===== src/rtl/lsu_bus_adapter_pkg.sv =====
// Shared types and the access-width alignment helper for the LSU bus adapter.
package lsu_pkg;

  typedef enum logic [2:0] {
    LC_B  = 3'b000,
    LC_H  = 3'b001,
    LC_W  = 3'b010,
    LC_BU = 3'b011,
    LC_HU = 3'b100
  } load_ctrl_e;

  typedef enum logic [1:0] {
    IDLE = 2'd0,
    BUS  = 2'd1,
    DONE = 2'd2
  } lsu_state_e;

  // Only halfword and word widths can be misaligned; byte accesses never are.
  function automatic logic is_misaligned(input logic [2:0] load_ctrl,
                                         input logic [1:0] addr_lo);
    logic mis;
    mis = 1'b0;
    case (load_ctrl)
      LC_H, LC_HU: mis = addr_lo[0];
      LC_W:        mis = (addr_lo != 2'b00);
      default:     mis = 1'b0;
    endcase
    return mis;
  endfunction

endpackage


===== src/rtl/lsu_bus_adapter_load_aligner.sv =====
// Right-aligns a byte/halfword lane of a memory word and sign/zero-extends it.
module load_aligner
  import lsu_pkg::*;
(
  input  logic [31:0] rdata,
  input  logic [1:0]  offset,
  input  logic [2:0]  load_ctrl,
  output logic [31:0] data
);

  logic signed [7:0]  byte_sel;
  logic signed [15:0] half_sel;

  always_comb begin
    byte_sel = rdata[{offset, 3'b000} +: 8];
    half_sel = offset[1] ? rdata[31:16] : rdata[15:0];
    case (load_ctrl)
      LC_B:    data = {{24{byte_sel[7]}}, byte_sel};
      LC_BU:   data = {24'h000000, byte_sel};
      LC_H:    data = {{16{half_sel[15]}}, half_sel};
      LC_HU:   data = {16'h0000, half_sel};
      default: data = rdata;
    endcase
  end

endmodule


===== src/rtl/lsu_bus_adapter.sv =====
// Load/store bus adapter: one access per instruction, core stalled until the
// valid/ready transfer completes or times out.
module lsu_bus_adapter
  import lsu_pkg::*;
#(
  parameter int TIMEOUT = 16
) (
  input  logic        clk,
  input  logic        rst_n,
  input  logic        req_valid,
  input  logic        req_we,
  input  logic [31:0] req_addr,
  input  logic [31:0] req_wdata,
  input  logic [3:0]  req_mask,
  input  logic [2:0]  req_load_ctrl,
  output logic        stall,
  output logic [31:0] load_data,
  output logic        load_valid,
  output logic        err_misaligned,
  output logic        err_timeout,
  output logic        bus_valid,
  output logic        bus_we,
  output logic [31:0] bus_addr,
  output logic [31:0] bus_wdata,
  output logic [3:0]  bus_be,
  input  logic        bus_ready,
  input  logic [31:0] bus_rdata
);

  localparam int CNT_W = $clog2(TIMEOUT + 1);

  lsu_state_e       state_q, state_d;
  logic             we_q, we_d;
  logic [31:0]      addr_q, addr_d;
  logic [31:0]      wdata_q, wdata_d;
  logic [3:0]       mask_q, mask_d;
  logic [2:0]       lc_q, lc_d;
  logic [CNT_W-1:0] cnt_q, cnt_d;
  logic             to_q, to_d;
  logic [31:0]      load_data_q, load_data_d;

  logic             misaligned;
  logic             in_bus;
  logic [31:0]      aligned_data;

  load_aligner u_aligner (
    .rdata     (bus_rdata),
    .offset    (addr_q[1:0]),
    .load_ctrl (lc_q),
    .data      (aligned_data)
  );

  assign misaligned = is_misaligned(req_load_ctrl, req_addr[1:0]);
  assign in_bus     = (state_q == BUS);

  // Bus side is driven only while a transfer is outstanding.
  assign bus_valid = in_bus;
  assign bus_we    = in_bus & we_q;
  assign bus_addr  = in_bus ? {addr_q[31:2], 2'b00} : 32'h0;
  assign bus_wdata = in_bus ? wdata_q : 32'h0;
  assign bus_be    = (in_bus & we_q) ? mask_q : 4'b0000;
  assign load_data = load_data_q;

  always_comb begin
    state_d        = state_q;
    we_d           = we_q;
    addr_d         = addr_q;
    wdata_d        = wdata_q;
    mask_d         = mask_q;
    lc_d           = lc_q;
    cnt_d          = cnt_q;
    to_d           = to_q;
    load_data_d    = load_data_q;
    stall          = 1'b0;
    load_valid     = 1'b0;
    err_misaligned = 1'b0;
    err_timeout    = 1'b0;
    case (state_q)
      IDLE: begin
        if (req_valid) begin
          if (misaligned) begin
            err_misaligned = 1'b1;
          end else begin
            stall   = 1'b1;
            we_d    = req_we;
            addr_d  = req_addr;
            wdata_d = req_wdata;
            mask_d  = req_mask;
            lc_d    = req_load_ctrl;
            cnt_d   = '0;
            to_d    = 1'b0;
            state_d = BUS;
          end
        end
      end
      BUS: begin
        stall = 1'b1;
        if (bus_ready) begin
          if (!we_q) load_data_d = aligned_data;
          state_d = DONE;
        end else if (cnt_q == CNT_W'(TIMEOUT - 1)) begin
          to_d        = 1'b1;
          load_data_d = 32'h0;
          state_d     = DONE;
        end else begin
          cnt_d = cnt_q + CNT_W'(1);
        end
      end
      DONE: begin
        load_valid  = ~we_q;
        err_timeout = to_q;
        state_d     = IDLE;
      end
      default: state_d = IDLE;
    endcase
  end

  always_ff @(posedge clk) begin
    if (!rst_n) begin
      state_q     <= IDLE;
      we_q        <= 1'b0;
      addr_q      <= 32'h0;
      wdata_q     <= 32'h0;
      mask_q      <= 4'b0000;
      lc_q        <= 3'b000;
      cnt_q       <= '0;
      to_q        <= 1'b0;
      load_data_q <= 32'h0;
    end else begin
      state_q     <= state_d;
      we_q        <= we_d;
      addr_q      <= addr_d;
      wdata_q     <= wdata_d;
      mask_q      <= mask_d;
      lc_q        <= lc_d;
      cnt_q       <= cnt_d;
      to_q        <= to_d;
      load_data_q <= load_data_d;
    end
  end

endmodule


===== config.mk =====
export PLATFORM = asap7
export DESIGN_NAME = lsu_bus_adapter
export DESIGN_NICKNAME = d
export VERILOG_FILES = /design/src/rtl/lsu_bus_adapter_pkg.sv /design/src/rtl/lsu_bus_adapter_load_aligner.sv /design/src/rtl/lsu_bus_adapter.sv
export SDC_FILE = /design/constraint.sdc
export NUM_CORES = 1
export LEC_CHECK = 0
export BUFFER_PORTS_ARGS = -buffer_cell BUFx2_ASAP7_75t_R
export CORE_MARGIN = 1.5
export CORE_UTILIZATION = 54
export CORNER = WC
export CTS_BUF_LIST = BUFx8_ASAP7_75t_R
export CTS_CLUSTER_SIZE = 10
export DETAILED_ROUTE_END_ITERATION = 7
export HOLD_SLACK_MARGIN = 2.0
export PLACE_DENSITY = 0.91
export REMOVE_ABC_BUFFERS = 1
export SLEW_MARGIN = 0
export SYNTH_ARGS = -nofsm -noshare
export SYNTH_HDL_FRONTEND = slang
export SYNTH_SLANG_ARGS = --single-unit

===== constraint.sdc =====
# times in ps, capacitances in fF
create_clock -name clk -period 480 [get_ports clk]
set_clock_uncertainty 15 [all_clocks]
set_input_delay 24 -clock clk [delete_from_list [all_inputs] [get_ports clk]]
set_output_delay 24 -clock clk [all_outputs]
set_load 5 [all_outputs]

==> flow_summary.ini, run 1 <==
[run_status]
status = finished, final reports clean

[grt]
grt_max_degree = 47
grt_usage_pct = 10.4
overflow = 0
grt_pass1_wl_um = 3370
grt_pass1_vias = 6625

[route]
drt_pre_antenna_iters = 4
drt_drc_violations_left = 0
wl_per_cell_um = 2.25
vias = 7335
finalWirelength_um = 2340
drt-vias-per-instance = 7.06
drtIter0Drc = 253
antenna_left = 0

[setup_path]
worst-endpoint-arrival_ps = 432
r2r-end = wdata_q[25]
r2r_setup_slack_ps = 21
r2r-start = state_q[1]
rr_worst_depth = 7
crit_path_end_kind = primary output
worstPathRequired_ps = 441
crit_start = state_q[1]
crit_type = flop to primary output
cp-start-kind = flop
crit_path_max_fanout = 34

[clock_tree]
htreeDepth = 3
path_clk_slew_ps = 30
cts_tree = done
clkSinkCount = 112
root_buffer = BUFx8
worstSkewPairLatency_ps = 80
clockBufferDepth = 2
cts_buffers = 9

[sta]
tightestPinTransition_ps = 204
period_share_pct = 98.2
drv_slew = 0
timing.hold.ws_ps = 3.92
finalSetupViolations = 0
finalCriticalPeriod_ps = 471
relSlewSlack_pct = 36.3
finalHoldViolCount = 0
fmax_mhz = 2120

[power]
power_frac_comb_pct = 29.5
p_seq_share_pct = 46.5
ir_worst_vdd_mv = 2.04
leakagePower_nw = 1330
p_sw_mw = 0.169
p_int_mw = 0.384
power.density_nw_per_um2 = 5170
swShare_pct = 30.6
p_clk_share_pct = 24.0

[logic_synthesis]
synth_area_per_cell_sq_um = 0.125
yosys_warnings = 1
ys_seq_elements = 112
syn_inst = 706
synth_cell_types = 27
netlist_area_sq_um = 88.1
yosysSeqAreaShare_pct = 37.1

[worst_hold_path]
hold_path_class = input port to flop
hp-start = req_wdata[30]
holdPathEnd = wdata_q[30]
hold_path_depth = 3

[floorplanning]
io_pins = 214
die_y_um = 15.8
initial_core_util_pct = 55.6
core_area_sq_um = 158
die-area_sq_um = 249
fp.dieW_um = 15.8
num_rows = 46

[placement]
dp.cells = 869
finalWeightedCongestion = 0.602
io_buffer_count = 211
place_hpwl_um = 1460

[final_layout]
syn2layout_area_growth_pct = 21.7
final_util_pct = 67.7
final_cell_mix = BUFx2, DFFHQNx1, NAND2x1, OA211x2, NOR2x1
drive_gt1_share_pct = 54.9
instances_no_fill = 1039
layout.nets = 1051
final_common_cell = BUFx2
antenna_cells = 0

[flow_run]
drv_cap = 0
per-stage QoR:
step | setup TNS (ps) | setup slack, ps | instance area, sq um | total power [mW]
after floorplan | -85534 | -630 | 73.3 | 0.384
after global placement | 0 | 52.7 | 93.4 | 0.404
after detailed placement | 0 | 48.3 | 93.4 | 0.406
after CTS | 0 | 0.191 | 105 | 0.545
after global routing | -3.28 | -3.28 | 107 | 0.567
final | 0 | 8.70 | 107 | 0.554
final cells by class:
| type | count | area, sq um |
|---|---|---|
| Sequential cell | 112 | 32.7 |
| Tie cell | 2 | 0.0875 |
| Fill cell | 642 | 51.1 |
| Clock inverter | 5 | 0.408 |
| Clock buffer | 10 | 1.75 |
| Timing Repair Buffer | 387 | 29.1 |
| Inverter | 56 | 2.48 |
| Multi-Input combinational cell | 375 | 38.0 |
| Tap cell | 92 | 2.68 |
repair_timing:
item                                   4_1_cts  5_1_grt
hold buffers                               124       31
pin swaps                                    0        0
endpoints found under the hold margin       98       31
gates resized for setup                      3        6
setup endpoints to repair                   50       43
setup buffers                                1        0
registers in the layout, indices dropped and copies added (netlist names):
| signal | count |
|---|---|
| cnt_q | 5 |
| wdata_q | 32 |
| lc_q | 3 |
| we_q | 1 |
| load_data | 32 |
| mask_q | 4 |
| state_q | 2 |
| addr_q | 32 |
| to_q | 1 |
how the worst max path moves through the flow:
stage,slack (ps),endpoint
6_report,9,stall
4_1_cts,0.2,bus_wdata[7]
3_3_place_gp,53,addr_q[5]
2_1_floorplan,-630,stall
5_1_grt,-3,stall
3_5_place_dp,48,addr_q[28]
power groups by stage:
stage	registers (mW)	clock network, mW	logic, mW
final	0.258	0.133	0.164
after global routing	0.259	0.139	0.170
after floorplan	0.264	0	0.120
after detailed placement	0.265	0	0.141
after global placement	0.265	0	0.139
after CTS	0.257	0.132	0.155
cell families after synthesis:
| logic type | count (synthesis) | share of synthesized area (%) |
|---|---|---|
| DFF | 112 | 37.1 |
| AOI/OAI and AO/OA | 170 | 22.4 |
| other | 1 | 0.0497 |
| buffers and inverters | 218 | 19.7 |
| xor gates and xnor gates | 1 | 0.182 |
| and+or+nand+nor | 204 | 20.6 |
synth_stat cells, drive strengths merged:
master	count	share of area (%)
OA211	78	10
NOR2	69	6.9
AND3	13	1.3
AND5	1	0.13
AOI21	3	0.40
AO32	32	4.2
OA22	1	0.17
AND4	8	0.93
OR4	2	0.23
OA21	6	0.70
AO21	31	3.1
OR3	7	0.70
AND2	24	2.4
AO221	9	1.5
INV	56	2.8
XNOR2	1	0.18
AO222	7	1.4
BUF	162	17
NAND2	78	7.7
NOR3	2	0.36
DFFHQN	112	37
AOI211	3	0.60
TIELO	1	0.050
per-layer routing:
metal  wire, um  track usage, %
M2          743            22.0
M6            0               0
M7            0               0
M3         1070            19.2
M4          434            6.59
M5           93            3.44
critical path, stage by stage, from the launching register on:
cell      delay [ps]
DFFHQNx1          94
AND3x1            49
INVx1             14
OR4x1             63
BUFx10            53
NAND2x1           31
BUFx3             41
No activity file was read; power rests on OpenSTA's default activity.
==> run 2: changes to the inputs <==
- CAP_MARGIN: unset -> 15
- CORE_ASPECT_RATIO: unset -> 1.4
- CORE_UTILIZATION: 54 -> 56
- PLACE_DENSITY: 0.91 -> 0.93
- clock period: 480 -> 589 ps (I/O delays scaled with it)
==> run 2 against run 1 <==
Global-route usage fell by 0.57 points. Final cell count fell by 5.5%. Sequential share of layout area rose by 1.5 points. Total power fell by 20%. Combinational power fell by 25%. Register-to-register slack improved by 82 ps. First-iteration DRC count fell by 30%. Die area fell by 2.5%. Utilization fell by 1.5 points. Critical path depth rose by 1. Highest routed layer unchanged. Sequential power fell by 19%. Count of clock-buffer cells in the layout did not move.
==> flow_summary.ini, run 2 (synthesized netlist as in run 1, its figures left out) <==
[grt]
grt_pass1_vias = 6389
grt_pass1_wl_um = 3170
overflow = 0
grt_usage_pct = 9.86
grt_max_degree = 66

[placement]
finalWeightedCongestion = 0.548
io_buffer_count = 211
place_hpwl_um = 1410
post-place-ws_ps = 113

[route]
drt_pre_antenna_iters = 4
drt_drc_violations_left = 0
antenna_left = 0
finalWirelength_um = 2050
vias = 6850
drtIter0Drc = 178
wl_per_cell_um = 2.09
drt-vias-per-instance = 6.98

[clock_tree]
path_clk_slew_ps = 32
htreeDepth = 3
worstSkewPairLatency_ps = 79
clockBufferDepth = 2
clkSinkCount = 112
cts_tree = done
cts_buffers = 9
root_buffer = BUFx8

[setup_path]
r2r-end = load_data[8]
crit_path_end_kind = primary output
crit_type = flop to primary output
path_cells = AND3x1, INVx1, OR4x1, BUFx6f, BUFx6f, NAND2x1, BUFx2
slowest_delay_ps = 99
critPathCapture = stall
rr_worst_depth = 6
r2r-start = lc_q[0]
slowest_stage = DFFHQNx1
crit_start = state_q[0]
cp.depth = 7
cpMostUsedCell = BUFx6f
crit_path_max_fanout = 40
r2r_setup_slack_ps = 103
crit_buf_inv = 4
cp_top_family = buffers and inverters
worstPathRequired_ps = 545
cp-start-kind = flop
worst-endpoint-arrival_ps = 514

[floorplanning]
num_rows = 54
initial_core_util_pct = 57.1
die_y_um = 17.8
die-area_sq_um = 243
io_pins = 214
core_area_sq_um = 154
fp.dieW_um = 13.6

[sta]
finalWorstSetupSlack_ps = 30.4
drv_slew = 0
finalSetupViolations = 0
rsz0062_at_grt = false
fmax_mhz = 1790
finalHoldViolCount = 0
period_share_pct = 94.8
tightestPinTransition_ps = 269
finalCriticalPeriod_ps = 559
relSlewSlack_pct = 16.0

[final_layout]
syn2layout_area_growth_pct = 15.9
layout.nets = 978
final_common_cell = BUFx2
final_cell_mix = BUFx2, DFFHQNx1, NAND2x1, OA211x2, NOR2x1
antenna_cells = 0
fillers = 702
drive_gt1_share_pct = 51.3

[worst_hold_path]
hold_path_class = input port to flop
hold_path_depth = 3

[power]
ir_worst_vdd_mv = 2.33
leakagePower_nw = 1250
p_total_mw = 0.444
power.density_nw_per_um2 = 4350

[flow_run]
drv_cap = 0

[run_status]
status = finished, final reports clean
-- run 2: cell types whose count changed in the layout (fill, tap and decap cells not counted) --
cell	before	now
BUFx12f	1	0
BUFx2	373	307
CKINVDCx6p67	0	1
BUFx10	2	0
BUFx3	7	3
INVx1	55	54
-- run 2: worst reg2reg max path: cells and delay by family (launching register included) --
kind                   cells  stage delay [ps]
buffers and inverters      2              137
AO/OA/AOI/OAI              3              134
flip-flops                 1              130
AND/OR/NAND/NOR            1               47
-- run 2: how the worst min path moves through the flow --
stage                             start             to  slack, ps
after floorplan                   rst_n     state_q[0]         26
after global placement    req_wdata[22]    wdata_q[22]         70
after detailed placement    req_addr[5]      addr_q[5]         70
after CTS                 bus_rdata[10]  load_data[10]          2
after global routing       bus_rdata[9]   load_data[9]          2
final                     bus_rdata[15]  load_data[15]          5
-- run 2: stage by stage --
stage | utilization [%] | instance area, sq um | hold WS (ps) | instances | TNS, ps
after floorplan | - | 73.3 | 26.0 | 545 | -66699
after global placement | 60.3 | 93.1 | 70.2 | 877 | 0
after detailed placement | 60.3 | 93.1 | 70.5 | 877 | 0
after CTS | 66.1 | 102 | 2.11 | 981 | 0
after global routing | 66.2 | 102 | 2.14 | 982 | 0
final | 66.2 | 102 | 5.10 | 982 | 0
-- run 2: timing repair --
| action | CTS | global route |
|---|---|---|
| gates resized for setup | 0 | 0 |
| hold buffers | 89 | 1 |
| setup buffers | 0 | 0 |
| hold endpoints to repair | 89 | 1 |
-- run 2: power breakdown --
| part | leakage [nW] | internal [mW] | total [mW] | switching (mW) |
|---|---|---|---|---|
| logic | 907 | 0.0604 | 0.123 | 0.0617 |
| registers | 303 | 0.198 | 0.210 | 0.0122 |
| clock network | 41.4 | 0.0496 | 0.111 | 0.0618 |
| total | 1250 | 0.308 | 0.444 | 0.136 |
-- run 2: cell type report --
class | count | area, sq um | area share (%)
Clock buffer | 10 | 1.75 | 1.71
Clock inverter | 5 | 0.714 | 0.700
Inverter | 56 | 2.48 | 2.43
Multi-Input combinational cell | 375 | 38.0 | 37.3
Sequential cell | 112 | 32.7 | 32.0
Tap cell | 108 | 3.15 | 3.08
Tie cell | 2 | 0.0875 | 0.0857
Timing Repair Buffer | 314 | 23.2 | 22.7
-- run 2: metal layers --
layer	GRT usage, %	vias to the layer above	routed length (um)
M3	19.3	562	957
M7	0	-	0
M6	0	0	0
M2	20.7	3556	689
M5	3.28	0	105
M1	-	2627	-
M4	4.99	105	300
==> run 3: changes to the inputs <==
- CELL_PAD_IN_SITES_DETAIL_PLACEMENT: unset -> 0
- CELL_PAD_IN_SITES_GLOBAL_PLACEMENT: unset -> 1
- CORE_UTILIZATION: 56 -> 44
- PLACE_DENSITY: 0.93 -> 0.95
==> run 3 against run 2 <==
Cell area rose by 2.9%. Utilization fell by 13 points. Global-route usage down 1.5 points. Hold slack worse by 0.66 ps. Clock power increased by 4%. Critical path depth fell by 1. Sequential share of layout area decreased by 0.90 points. Critical path type unchanged. Sequential power is essentially flat. Fmax fell by 1.5%.
==> flow_summary.ini, run 3 (synthesized netlist as in run 1, its figures left out) <==
[power]
swShare_pct = 31.4
ir_worst_vdd_mv = 1.60
p_sw_mw = 0.142
power.density_nw_per_um2 = 4290
p_seq_share_pct = 46.5
p_int_mw = 0.308
leakagePower_nw = 1280
p_clk_share_pct = 25.5
power_frac_comb_pct = 27.9

[grt]
grt_pass1_vias = 6308
overflow = 0
grt_pass1_wl_um = 3230
grt_max_degree = 104
grt_usage_pct = 8.32

[final_layout]
layout.nets = 1009
syn2layout_area_growth_pct = 19.3
final_util_pct = 53.5
fillers = 932
multi_input_area_sq_um = 38.0
stdcell_area_sq_um = 105
final_cell_mix = BUFx2, DFFHQNx1, NAND2x1, OA211x2, NOR2x1
regArea_sq_um = 32.7
drive_gt1_share_pct = 53.0
antenna_cells = 0
instances_no_fill = 1028
final_common_cell = BUFx2

[setup_path]
crit_path_max_fanout = 81
crit_type = flop to primary output
worstPathRequired_ps = 545
cp-start-kind = flop
crit_path_end_kind = primary output
worst-endpoint-arrival_ps = 522

[sta]
finalHoldViolCount = 0
drv_slew = 0
tightestPinTransition_ps = 249
relSlewSlack_pct = 22.2
finalSetupViolations = 0
period_share_pct = 96.2
finalCriticalPeriod_ps = 567
timing.hold.ws_ps = 4.44
fin_tns_setup_ps = 0
rsz0062_at_grt = false
fmax_mhz = 1760

[placement]
finalWeightedCongestion = 0.579
io_buffer_count = 211
dp.cells = 889
placed_cell_area_sq_um = 93.2
place_hpwl_um = 1450

[floorplanning]
die_y_um = 19.7
num_rows = 61
initial_core_util_pct = 44.8
core_area_sq_um = 197
io_pins = 214
die-area_sq_um = 295
fp.dieW_um = 15.0

[route]
drt-vias-per-instance = 6.73
antenna_left = 0
drtIter0Drc = 200
drt_drc_violations_left = 0
finalWirelength_um = 2120
wl_per_cell_um = 2.06
vias = 6923
drt_pre_antenna_iters = 4

[run_status]
status = finished, final reports clean

[clock_tree]
worstSkewPairLatency_ps = 81
root_buffer = BUFx8
postCtsSetupBuffers = 0
htreeDepth = 3
clkSinkCount = 112
path_clk_slew_ps = 32
clockBufferDepth = 2
cts_buffers = 9
cts_tree = done

[worst_hold_path]
hold_path_class = input port to flop

[flow_run]
drv_cap = 0
run 3: cell count changes in the layout (fill, tap and decap cells not counted):
| cell | delta |
|---|---|
| BUFx5 | +2 |
| CKINVDCx8 | +2 |
| INVx5 | +1 |
| CKINVDCx5p33 | +1 |
| BUFx6f | -3 |
| CKINVDCx6p67 | -1 |
| INVx2 | +1 |
| BUFx2 | +32 |
| BUFx8 | -1 |
| INVx4 | -2 |
run 3: area by class of cell:
| type | count | share of cell area, % |
|---|---|---|
| multi-input combinational | 375 | 36.2 |
| sequential | 112 | 31.1 |
| timing repair buffer | 345 | 24.1 |
| tap | 122 | 3.39 |
| inverter | 56 | 2.36 |
| clock buffer | 9 | 1.50 |
| clock inverter | 7 | 1.25 |
| tie | 2 | 0.0833 |
run 3: worst paths after layout:
path | start | endpoint | slack [ps] | depth (start not counted)
worst max register to register | state_q[0] | load_data[24] | 114 | 8
worst max-delay path | state_q[0] | stall | 22 | 6
worst min register to register | load_data[28] | load_data[28] | 84 | 2
worst min-delay path | bus_rdata[11] | load_data[11] | 4 | 3
run 3: worst max-delay path, stage by stage (launching register included):
cell	delay [ps]
DFFHQNx1	99
AND3x1	49
INVx1	14
OR4x1	67
BUFx6f	56
NAND2x1	47
BUFx2	54
run 3: power by group through the flow:
stage	clock, mW	sequential, mW	combinational [mW]
finish	0.115	0.210	0.126
global route	0.122	0.211	0.132
CTS	0.117	0.210	0.123
detailed placement	0	0.216	0.114
global placement	0	0.216	0.113
floorplan	0	0.215	0.0975
run 3: metal layers:
layer	GRT usage, %	vias to the layer above	wire, um
M7	0	-	0
M5	3.15	0	116
M3	16.2	516	975
M6	0	0	0
M1	-	2690	-
M4	3.73	109	278
M2	17.8	3608	746
run 3: per-stage QoR:
stage / total power, mW / worst slack (ps)
after floorplan: 0.313 / -526
after global placement: 0.329 / 140
after detailed placement: 0.330 / 135
after CTS: 0.450 / 40.1
after global routing: 0.465 / 9.86
final: 0.451 / 22.1
run 3: what timing repair did:
action / in CTS / in global routing
gates resized for setup: 0 / 0
endpoints found under the hold margin: 100 / 26
hold buffers: 97 / 26
